File: src/rtl/celement_exe_nway.sv
// celement_exe_nway
//   Clocked N-way exclusive-branch / copy C-element stage. Tokens (payload plus
//   routing) arrive on one SEND/ACK channel. They are buffered in a DEPTH-entry
//   FIFO. Each token is then delivered to exactly one output channel (branch)
//   or to a subset of the output channels (copy). A copied token retires only
//   after every selected channel has acknowledged it.
//
// Ports
//   CLK, RESETN      clock (rising edge), asynchronous active-low reset
//   SENDIN/ACKOUT    upstream handshake (ACKOUT is registered !full)
//   DATAIN           upstream payload
//   EXBIN            1 = branch to channel SELIN, 0 = copy to channels in MASKIN
//   SELIN, MASKIN    routing for the incoming token
//   SENDOUT/ACKIN    per-channel downstream handshake
//   DATAOUT          head payload, shared by all channels (0 when empty)
//   CP               one-cycle pulse after the head token retires
//   FEBOUT           head token partially delivered
//   ERR              sticky: a malformed token was received
//   COUNT            FIFO occupancy
module celement_exe_nway #(
    parameter int NOUT  = 4,
    parameter int DW    = 8,
    parameter int DEPTH = 2,
    parameter int SW    = $clog2(NOUT),
    parameter int CW    = $clog2(DEPTH + 1)
) (
    input  logic            CLK,
    input  logic            RESETN,
    input  logic            SENDIN,
    output logic            ACKOUT,
    input  logic [DW-1:0]   DATAIN,
    input  logic            EXBIN,
    input  logic [SW-1:0]   SELIN,
    input  logic [NOUT-1:0] MASKIN,
    output logic [NOUT-1:0] SENDOUT,
    input  logic [NOUT-1:0] ACKIN,
    output logic [DW-1:0]   DATAOUT,
    output logic            CP,
    output logic            FEBOUT,
    output logic            ERR,
    output logic [CW-1:0]   COUNT
);

    localparam int PW = (DEPTH > 1) ? $clog2(DEPTH) : 1;

    typedef enum logic [1:0] {
        ST_EMPTY   = 2'd0,
        ST_DELIVER = 2'd1,
        ST_PARTIAL = 2'd2
    } head_state_t;

    logic [DW-1:0]   mem_data [DEPTH];
    logic [NOUT-1:0] mem_mask [DEPTH];

    logic [PW-1:0]   wr_ptr, rd_ptr;
    logic [CW-1:0]   count, count_nxt;
    logic [NOUT-1:0] done, done_nxt;
    head_state_t     state, state_nxt;
    logic            ack_reg, cp_reg, err_reg;

    logic            head_valid;
    logic [NOUT-1:0] pending;
    logic [NOUT-1:0] delivered;
    logic [NOUT-1:0] dest_mask;
    logic            accept, malformed, push, retire;

    function automatic logic [NOUT-1:0] onehot(input logic [SW-1:0] sel);
        logic [NOUT-1:0] m;
        m = '0;
        for (int i = 0; i < NOUT; i++) begin
            if (int'(sel) == i) m[i] = 1'b1;
        end
        return m;
    endfunction

    // Head state register plus the control state that moves with it.
    always_ff @(posedge CLK or negedge RESETN) begin
        if (!RESETN) begin
            state   <= ST_EMPTY;
            count   <= '0;
            done    <= '0;
            wr_ptr  <= '0;
            rd_ptr  <= '0;
            ack_reg <= 1'b0;
            cp_reg  <= 1'b0;
            err_reg <= 1'b0;
        end else begin
            state   <= state_nxt;
            count   <= count_nxt;
            done    <= done_nxt;
            ack_reg <= (count_nxt != CW'(DEPTH));
            cp_reg  <= retire;
            if (push)               wr_ptr  <= wr_ptr + PW'(1);
            if (retire)             rd_ptr  <= rd_ptr + PW'(1);
            if (accept && malformed) err_reg <= 1'b1;
        end
    end

    // Payload storage carries no reset: empty entries are never observed
    // because DATAOUT and SENDOUT are gated by the head state.
    always_ff @(posedge CLK) begin
        if (push) begin
            mem_data[wr_ptr] <= DATAIN;
            mem_mask[wr_ptr] <= dest_mask;
        end
    end

    always_comb begin
        head_valid = (state != ST_EMPTY);
        pending    = head_valid ? (mem_mask[rd_ptr] & ~done) : '0;
        delivered  = pending & ACKIN;
        // Retire once no selected channel is left waiting after this edge.
        retire     = head_valid && ((pending & ~delivered) == '0);

        accept     = SENDIN & ack_reg;
        dest_mask  = EXBIN ? onehot(SELIN) : MASKIN;
        malformed  = EXBIN ? (int'(SELIN) >= NOUT) : (MASKIN == '0);
        push       = accept & ~malformed;

        count_nxt  = count;
        unique case ({push, retire})
            2'b10:   count_nxt = count + CW'(1);
            2'b01:   count_nxt = count - CW'(1);
            default: count_nxt = count;
        endcase

        done_nxt = retire ? '0 : (done | delivered);

        state_nxt = ST_DELIVER;
        if (count_nxt == '0)      state_nxt = ST_EMPTY;
        else if (done_nxt != '0)  state_nxt = ST_PARTIAL;

        SENDOUT = pending;
        DATAOUT = head_valid ? mem_data[rd_ptr] : '0;
        FEBOUT  = (state == ST_PARTIAL);
        ACKOUT  = ack_reg;
        CP      = cp_reg;
        ERR     = err_reg;
        COUNT   = count;
    end

endmodule

File: config.mk
export PLATFORM = ihp-sg13g2
export DESIGN_NAME = celement_exe_nway
export DESIGN_NICKNAME = d
export VERILOG_FILES = /design/src/rtl/celement_exe_nway.sv
export SDC_FILE = /design/constraint.sdc
export NUM_CORES = 1
export LEC_CHECK = 0
export ABC_CLOCK_PERIOD_IN_PS = 2600
export BUFFER_PORTS_ARGS = -buffer_cell sg13g2_buf_4
export CAP_MARGIN = 20
export CORE_MARGIN = 20
export CORE_UTILIZATION = 59
export DETAILED_ROUTE_END_ITERATION = 12
export PLACE_DENSITY_LB_ADDON = 0.05
export SYNTH_ARGS = -nofsm -noshare
export SYNTH_HDL_FRONTEND = slang
export SYNTH_SLANG_ARGS = --single-unit
File: constraint.sdc
create_clock -name CLK -period 2.6 [get_ports CLK]
set_input_delay 0.13 -clock CLK [delete_from_list [all_inputs] [get_ports CLK]]
set_output_delay 0.13 -clock CLK [all_outputs]
set_load 0.01 [all_outputs]
==> flow_summary.yaml, run 1 <==
placement:
  hpwlAfterDp_mm: 4.78
  dp_worst_setup_slack_ns: 1.20
  place_inst: 230
  placed_area_um2: 4070
  numPortBuffers: 39
  gp_congestion: 0.554
synthesis:
  share_of_synthesized_area_occupied_by_flip_flops_and_latches_pct: 54.1
  post_synth_top_area_cell: "dfrbpq_1"
  yosysWarningCount: 1
  yosys.cell_count.top_type: "dfrbpq_1"
  syn_avg_cell_area_um2: 20.4
  synthDominantCellAreaShare_pct: 54.1
  synth_ff_type: "dfrbpq_1"
  flops_latches_synth: 37
  post_synth_instance_area_um2: 3350
  synth.area.top_cells: "dfrbpq_1 (54%), mux2_1 (18%), a21oi_1 (3.5%)"
  ys_types: 28
  synthTopCellsByCount: "dfrbpq_1 (37), mux2_1 (34), a21oi_1 (13), nand2_1 (11), nand2b_1 (9)"
  post_synthesis_cell_count: 164
cells_and_area:
  layout.filler_cells: 212
  drive_gt1_share_pct: 21.9
  area_growth_pct: 26.0
  number_of_nets_in_the_final_layout: 263
  seqCellArea_um2: 1810
  stdcell_count: 242
  multi_input_area_um2: 1400
  final_cell_area_um2: 4220
  ant_diodes: 0
worst_setup_path:
  critPathRequiredTime_ns: 2.67
  timing.critical_path.to_type: "register"
  cp.arrival_ns: 1.50
  critical_path.startpoint_type: "register"
  cp_max_fo: 7
  criticalPathCategory: "reg -> reg"
clock_network:
  cts_htree_levels: 3
  cts_buffer_depth: 2
  tritoncts_clock_tree: "built"
  clock_sink_count: 37
  cts.reportedPaths.clkPinSlew_ns: 0.04
  cts-root-buf: "buf_4"
  post-cts-setup-buffer-count: 0
  clock_latency_at_the_later_pin_of_the_worst_skew_pair_ns: 0.21
  cts.repair.resized: 0
  hold_buffers: 0
  numCtsBuffers: 9
sta:
  post-route-period-util_pct: 54.9
  drv_slew: 0
  finalHoldViolations: 0
  grt_setup_unrepaired: "no"
  final_critical_delay_including_setup_and_external_delays_ns: 1.43
  setup-tns-final_ns: 0
  finalClockSkew_ns: 0.00306
  finalSetupViolations: 0
  drv_fanout: 0
  tightest_slew_ns: 0.291
  max_freq_ghz: 0.700
  layout_setup_ws_ns: 1.17
  slew_headroom_pct: 88.4
global_routing:
  globalRouteOverflowTotal: 0
  gr-usage-all-layers_pct: 6.32
  top_usage_layer: "Metal2"
  groute.layer.metal2.usage_pct: 16.2
  global_route_track_usage_on_metal4_pct: 0
  grt_start_max_net_pins: 9
  grtUsagemetal3_pct: 9.87
  grt_pass1_wl_mm: 9.45
  grt_pass1_vias: 1462
  initial_antenna_violation_count: 0
status:
  outcome: "completed"
pwr:
  pwr-share-comb_pct: 38.1
  net_switching_component_of_the_power_uw: 628
  total_leakage_power_nw: 104
  clockPowerShare_pct: 10.6
  powerDensity_nw_per_um2: 576
  design_power_total_mw: 2.43
  sequentialPowerShare_pct: 51.3
  switching_share_pct: 25.9
  max-vdd-ir-drop_mv: 4.01
  internal-power_mw: 1.80
floorplanning:
  num_tapcells: 0
  die_ar_um2: 13300
  num_rows: 19
  die-width_um: 115
  design.core.area_um2: 5380
  start_util_pct: 62.2
  io_pins: 40
  die_h_um: 115
detailed_routing:
  finalWirelength_mm: 5.93
  drt_iter0_drc: 40
  postRouteAntennaNets: 0
  vias: 1372
  wire_length_per_cell_after_detailed_routing_um: 24.5
  detail_route.first_pass.iterations: 4
  post_drt_via_cell_ratio: 5.67
  remaining_routing_drc_violations: 0
run:
  max_cap_violations: 0
hold_path:
  hold_path_class: "in -> async"
-- cell usage in the layout (no fill, tap or decap), types with 2 or more instances in the layout --
master and count:
a22oi_1 2, nand4_1 3, nand3_1 5, dfrbpq_1 37, nor2_1 6, inv_1 11, buf_4 48, or2_1 2
and4_1 3, tiehi 24, a21oi_1 13, and3_1 4, buf_1 10, mux2_1 34, xnor2_1 4, nor2b_1 4
nand2_1 11, a21oi_2 2, and2_1 3, nand2b_1 9
-- logic make-up (layout without fill, tap and decap cells) --
group                  after synthesis  count (layout)  synth area share, %
buffers and inverters               14              69                 3.74
flip-flops                          37              37                 54.1
AND/OR/NAND/NOR                     53              53                 15.2
other                                1              24                0.217
AO/OA/AOI/OAI                       20              20                 6.12
multiplexers                        34              34                 18.4
XOR/XNOR                             5               5                 2.17
-- worst max-delay path, stage by stage (launching register included) --
cell	delay (ns)
dfrbpq_1	0.25
buf_1	0.16
mux2_1	0.21
nand4_1	0.07
and4_2	0.25
buf_1	0.16
a21oi_1	0.09
a221oi_1	0.11
-- final timing paths --
kind,from,endpoint,slack [ns],cells after the start
max in group asynchronous,RESETN,rd_ptr$_DFFE_PN0P_,2.19,2
min in group CLK,DATAIN[1],mem_data[0][1]$_DFFE_PP_,0.11,2
min,RESETN,COUNT[1]$_DFF_PN0_,0.11,1
min reg2reg,COUNT[0]$_DFF_PN0_,state[0]$_DFF_PN0_,0.29,1
max reg2reg,rd_ptr$_DFFE_PN0P_,state[0]$_DFF_PN0_,1.17,7
max,rd_ptr$_DFFE_PN0P_,state[0]$_DFF_PN0_,1.17,7
-- layout make-up --
type                    instances  area share (%)
clock buffers                   9            3.10
clock inverters                 3           0.387
inverters                       8            1.03
multi-input cells             112            33.2
flip-flops and latches         37            43.0
tie cells                      24            4.13
repair buffers                 49            15.1
-- sequential cells by signal, summed over array words and instances, names as in the netlist --
signal / count
state: 2
wr_ptr: 1
ACKOUT: 1
mem_mask: 8
mem_data: 16
rd_ptr: 1
ERR: 1
CP: 1
done: 4
COUNT: 2
-- routing by layer --
layer	wire length, um	up-vias	share of wire (%)
Metal5	0	-	0
Metal4	103	0	1.7
Metal1	-	734	-
Metal3	2540	21	43
Metal2	3280	617	55
-- power by group through the flow --
stage | logic (mW) | clock network [mW] | registers (mW)
finish | 0.926 | 0.257 | 1.25
global route | 1.00 | 0.291 | 1.27
CTS | 0.936 | 0.261 | 1.25
detailed placement | 0.924 | 0 | 1.26
global placement | 0.886 | 0 | 1.25
floorplan | 0.620 | 0 | 1.24
-- metrics by stage --
| stage | utilization, % | hold WS, ns |
|---|---|---|
| 2_1_floorplan | - | 0.227 |
| 3_3_place_gp | 75.7 | 0.262 |
| 3_5_place_dp | 75.7 | 0.278 |
| 4_1_cts | 78.4 | 0.102 |
| 5_1_grt | 78.4 | 0.0813 |
| 6_report | 78.4 | 0.108 |
Power figures use the tool's default switching activity.
==> run 2, diff against run 1 <==
--- a/config.mk
+++ b/config.mk
@@ -5,11 +5,11 @@
 export SDC_FILE = /design/constraint.sdc
 export NUM_CORES = 1
 export LEC_CHECK = 0
-export ABC_CLOCK_PERIOD_IN_PS = 2600
+export ABC_CLOCK_PERIOD_IN_PS = 1400
 export BUFFER_PORTS_ARGS = -buffer_cell sg13g2_buf_4
 export CAP_MARGIN = 20
 export CORE_MARGIN = 20
-export CORE_UTILIZATION = 59
+export CORE_UTILIZATION = 55
 export DETAILED_ROUTE_END_ITERATION = 12
 export PLACE_DENSITY_LB_ADDON = 0.05
 export SYNTH_ARGS = -nofsm -noshare
==> constraint.sdc (replaced) <==
create_clock -name CLK -period 1.4 [get_ports CLK]
set_input_delay 0.07 -clock CLK [delete_from_list [all_inputs] [get_ports CLK]]
set_output_delay 0.07 -clock CLK [all_outputs]
set_load 0.01 [all_outputs]
==> flow_summary.yaml, run 2 (synthesis results as in run 1) <==
cells_and_area:
  layout.cells.most_common: "buf_4"
  finish.utilization_pct: 75.8
  reg_top3: "mem_data x16, mem_mask x8, done x4"
  number_of_nets_in_the_final_layout: 264
  area_growth_pct: 26.4
  drive_gt1_share_pct: 23.0
  ant_diodes: 0
  layout.filler_cells: 245
  seqCellArea_um2: 1810
  largest-register: "mem_data"
  multi_input_area_um2: 1400
  flip_flop_count_of_the_largest_register_after_layout: 16
  mostFrequentLayoutCells: "buf_4 (48), dfrbpq_1 (36), mux2_1 (34)"
worst_setup_path:
  criticalPathCategory: "reg -> reg"
  reg2regPathDepth: 5
  ff2ff_setup_slack_ns: 0.14
  critical_path.startpoint_type: "register"
  timing.rr.start: "rd_ptr$_DFFE_PN0P_"
  timing.critical_path.to_type: "register"
  cp.arrival_ns: 1.34
  worstReg2RegEnd: "state[0]$_DFF_PN0_"
  critPathRequiredTime_ns: 1.48
  cp_max_fo: 8
floorplanning:
  io_pins: 40
  design.core.area_um2: 5580
  die-width_um: 118
  die_h_um: 118
  die_ar_um2: 13900
  start_util_pct: 59.9
  num_rows: 19
  num_tapcells: 0
pwr:
  max-vdd-ir-drop_mv: 9.62
  total_leakage_power_nw: 114
  powerDensity_nw_per_um2: 1070
detailed_routing:
  wire_length_per_cell_after_detailed_routing_um: 24.1
  finalWirelength_mm: 5.86
  remaining_routing_drc_violations: 0
  drt_iter0_drc: 71
  post_drt_via_cell_ratio: 5.56
  vias: 1352
  postRouteAntennaNets: 0
  detail_route.first_pass.iterations: 4
clock_network:
  cts-root-buf: "buf_4"
  clock_latency_at_the_later_pin_of_the_worst_skew_pair_ns: 0.23
  cts_buffer_depth: 2
  hold_buffers: 0
  clock_sink_count: 37
  cts.reportedPaths.clkPinSlew_ns: 0.04
  tritoncts_clock_tree: "built"
  numCtsBuffers: 9
  cts_htree_levels: 3
  post-cts-setup-buffer-count: 0
sta:
  setup-tns-final_ns: 0
  max_freq_ghz: 0.794
  finalSetupViolations: 0
  drv_fanout: 0
  post-route-period-util_pct: 89.9
  final_critical_delay_including_setup_and_external_delays_ns: 1.26
  finalHoldViolations: 0
  drv_slew: 0
  grt_setup_unrepaired: "no"
  finalClockSkew_ns: 0.00456
  slew_headroom_pct: 91.4
  tightest_slew_ns: 0.216
hold_path:
  worst_hold_startpoint: "DATAIN[6]"
  hold_path_class: "in -> reg"
  timing.hold.worst_path_depth: 2
  holdPathEnd: "mem_data[1][6]$_DFFE_PP_"
placement:
  numPortBuffers: 39
  gp_congestion: 0.546
  hpwlAfterDp_mm: 4.79
status:
  outcome: "completed"
run:
  max_cap_violations: 0
global_routing:
  grt_start_max_net_pins: 9
  gr-usage-all-layers_pct: 6.15
  grt_pass1_wl_mm: 9.30
  initial_antenna_violation_count: 0
  globalRouteOverflowTotal: 0
  grt_pass1_vias: 1505
-- run 2: changes by cell type in the layout (fill, tap and decap cells not counted), sizes merged --
cell	delta
buf	+1
-- run 2: timing repair --
action / 4_1_cts / 5_1_grt
endpoints found under the hold margin: 0 / 0
gates resized for setup: 0 / 2
endpoints found under the setup margin: 0 / 2
-- run 2: worst max-delay path, stage by stage, from the launching register on --
cell,delay [ns]
dfrbpq_2,0.24
mux2_1,0.21
nand4_1,0.08
and4_2,0.25
mux2_1,0.18
a221oi_1,0.15
-- run 2: report_power, final --
group	switching, mW	internal, mW	total (mW)
sequential	0.205	2.13	2.34
combinational	0.708	0.981	1.69
clock	0.240	0.242	0.481
-- run 2: how the worst max path moves through the flow --
stage	endpoint	from	slack, ns	depth (start not counted)
floorplan	state[0]$_DFF_PN0_	rd_ptr$_DFFE_PN0P_	0.21	7
global placement	state[0]$_DFF_PN0_	rd_ptr$_DFFE_PN0P_	0.15	6
detailed placement	state[0]$_DFF_PN0_	rd_ptr$_DFFE_PN0P_	0.07	6
CTS	state[0]$_DFF_PN0_	rd_ptr$_DFFE_PN0P_	0.05	6
global route	state[0]$_DFF_PN0_	rd_ptr$_DFFE_PN0P_	0.03	5
finish	state[0]$_DFF_PN0_	rd_ptr$_DFFE_PN0P_	0.14	5
-- run 2: per-stage QoR --
| stage | power [mW] | std cells | setup WS [ns] | hold WS, ns | cell area (um2) |
|---|---|---|---|---|---|
| CTS | 4.54 | 243 | 0.0509 | 0.0327 | 4230 |
| detailed placement | 4.05 | 231 | 0.0709 | 0.270 | 4080 |
| global placement | 3.97 | 231 | 0.149 | 0.269 | 4080 |
| finish | 4.51 | 243 | 0.141 | 0.0359 | 4230 |
| floorplan | 3.45 | 187 | 0.211 | 0.167 | 3510 |
| global route | 4.75 | 243 | 0.0268 | 0.0161 | 4230 |
-- run 2: layout make-up --
type,count,share of cell area (%)
inverters,8,1.03
clock inverters,3,0.386
tie cells,24,4.12
multi-input cells,112,33.1
clock buffers,9,3.09
repair buffers,50,15.4
flip-flops and latches,37,42.9
-- run 2: per-layer routing --
metal	wire length, um	vias to the layer above	GRT usage [%]
Metal1	-	735	-
Metal2	3160	602	15.7
Metal3	2660	15	9.65
Metal4	46	0	0.0341
Metal5	0	-	0
==> run 3, diff against run 2 <==
==> constraint.sdc (replaced) <==
create_clock -name CLK -period 1.4 [get_ports CLK]
set_input_delay 0.21 -clock CLK [delete_from_list [all_inputs] [get_ports CLK]]
set_output_delay 0.21 -clock CLK [all_outputs]
set_load 0.01 [all_outputs]
==> flow_summary.yaml, run 3 (synthesis results as in run 1) <==
placement:
  hpwlAfterDp_mm: 4.69
  place_inst: 231
  gp_congestion: 0.546
  numPortBuffers: 39
sta:
  finalClockSkew_ns: 0.00474
  slew_headroom_pct: 90.6
  setup-tns-final_ns: 0
  max_freq_ghz: 0.785
  finalHoldViolations: 0
  post-route-period-util_pct: 91.0
  drv_slew: 0
  drv_fanout: 0
  finalSetupViolations: 0
  final_critical_delay_including_setup_and_external_delays_ns: 1.27
  tightest_slew_ns: 0.236
  grt_setup_unrepaired: "no"
cells_and_area:
  flip_flop_count_of_the_largest_register_after_layout: 16
  multi_input_area_um2: 1400
  reg_top3: "mem_data x16, mem_mask x8, done x4"
  layout.cells.most_common: "buf_4"
  layout.filler_cells: 232
  largest-register: "mem_data"
  area_growth_pct: 26.8
  drive_gt1_share_pct: 22.6
  ant_diodes: 0
  stdcell_count: 243
  number_of_nets_in_the_final_layout: 264
  mostFrequentLayoutCells: "buf_4 (48), dfrbpq_1 (37), mux2_1 (34)"
  seqCellArea_um2: 1810
detailed_routing:
  detail_route.first_pass.iterations: 4
  maxUsedRoutingLayer: "Metal4"
  postRouteAntennaNets: 0
  wire_length_per_cell_after_detailed_routing_um: 24.1
  detailroute.wirelength.metal4_um: 135
  remaining_routing_drc_violations: 0
  metal2_length_mm: 3.03
  wl_metal3_mm: 2.69
  drt_iter0_drc: 41
  vias: 1394
  post_drt_via_cell_ratio: 5.74
  finalWirelength_mm: 5.85
worst_setup_path:
  timing.critical_path.buf_inv: 0
  critical_path.startpoint_type: "register"
  cp_max_fo: 7
  slowest_stage: "dfrbpq_1"
  critPathRequiredTime_ns: 1.49
  cp.arrival_ns: 1.36
  critical_path.cell_chain: "mux2_1 > nand4_1 > and4_2 > mux2_1 > a221oi_1"
  critical-path-top-cell-by-count: "mux2_1"
  worst_path_dominant_cell_family: "multiplexers"
  criticalPathCategory: "reg -> reg"
  max_stage_delay_ns: 0.27
  timing.critical_path.to_type: "register"
global_routing:
  initial_antenna_violation_count: 0
  grt_start_max_net_pins: 9
  globalRouteOverflowTotal: 0
  gr-usage-all-layers_pct: 6.15
  grt_pass1_wl_mm: 9.30
  grt_pass1_vias: 1490
hold_path:
  hold_path_class: "in -> reg"
clock_network:
  cts_buffer_depth: 2
  cts.repair.resized: 0
  cts_htree_levels: 3
  cts-root-buf: "buf_4"
  cts.reportedPaths.clkPinSlew_ns: 0.04
  numCtsBuffers: 9
  post-cts-setup-buffer-count: 0
  hold_buffers: 0
  tritoncts_clock_tree: "built"
  clock_sink_count: 37
  clock_latency_at_the_later_pin_of_the_worst_skew_pair_ns: 0.22
run:
  max_cap_violations: 0
floorplanning:
  die_h_um: 118
  num_rows: 19
  start_util_pct: 59.9
  design.core.area_um2: 5580
  die-width_um: 118
  num_tapcells: 0
  die_ar_um2: 13900
  io_pins: 40
pwr:
  powerDensity_nw_per_um2: 1060
  total_leakage_power_nw: 117
  design_power_total_mw: 4.51
  max-vdd-ir-drop_mv: 7.83
status:
  outcome: "completed"
## run 3: cell types whose count changed in the layout (fill, tap and decap cells not counted)
cell	delta
dfrbpq_1	+1
dfrbpq_2	-1
buf_8	+1
buf_2	-1
## run 3: final timing paths
kind / from / endpoint / slack [ns] / cells past startpoint
setup / recovery: rd_ptr$_DFFE_PN0P_ / state[0]$_DFF_PN0_ / 0.13 / 5
hold / removal: DATAIN[6] / mem_data[0][6]$_DFFE_PP_ / 0.18 / 2
setup reg to reg: rd_ptr$_DFFE_PN0P_ / state[0]$_DFF_PN0_ / 0.13 / 5
hold reg to reg: COUNT[0]$_DFF_PN0_ / state[0]$_DFF_PN0_ / 0.28 / 1
max in group asynchronous: RESETN / done[3]$_DFF_PN0_ / 0.91 / 2
min in group asynchronous: RESETN / COUNT[1]$_DFF_PN0_ / 0.19 / 1
## run 3: final cells by class
class,instances,share of cell area [%]
flip-flops and latches,37,42.7
multi-input cells,112,33.0
repair buffers,50,15.6
tie cells,24,4.10
clock buffers,9,3.08
inverters,8,1.03
clock inverters,3,0.385
## run 3: power by group
part           switching [mW]  internal [mW]
Sequential              0.190           2.13
Clock                   0.244          0.242
Combinational           0.715          0.993
## run 3: per-layer routing
layer	global-route usage (%)	up-vias
Metal5	0	-
Metal1	-	733
Metal4	0.171	0
Metal2	14.7	636
Metal3	10.3	25
## run 3: through the flow
step | cell area (um2) | worst slack, ns | hold slack (ns) | utilization (%)
global placement | 4100 | 0.154 | 0.264 | 73.3
finish | 4240 | 0.126 | 0.180 | 76.0
detailed placement | 4100 | 0.122 | 0.270 | 73.3
global route | 4240 | 0.0370 | 0.166 | 76.0
floorplan | 3510 | 0.211 | 0.271 | -
CTS | 4240 | 0.113 | 0.174 | 76.0
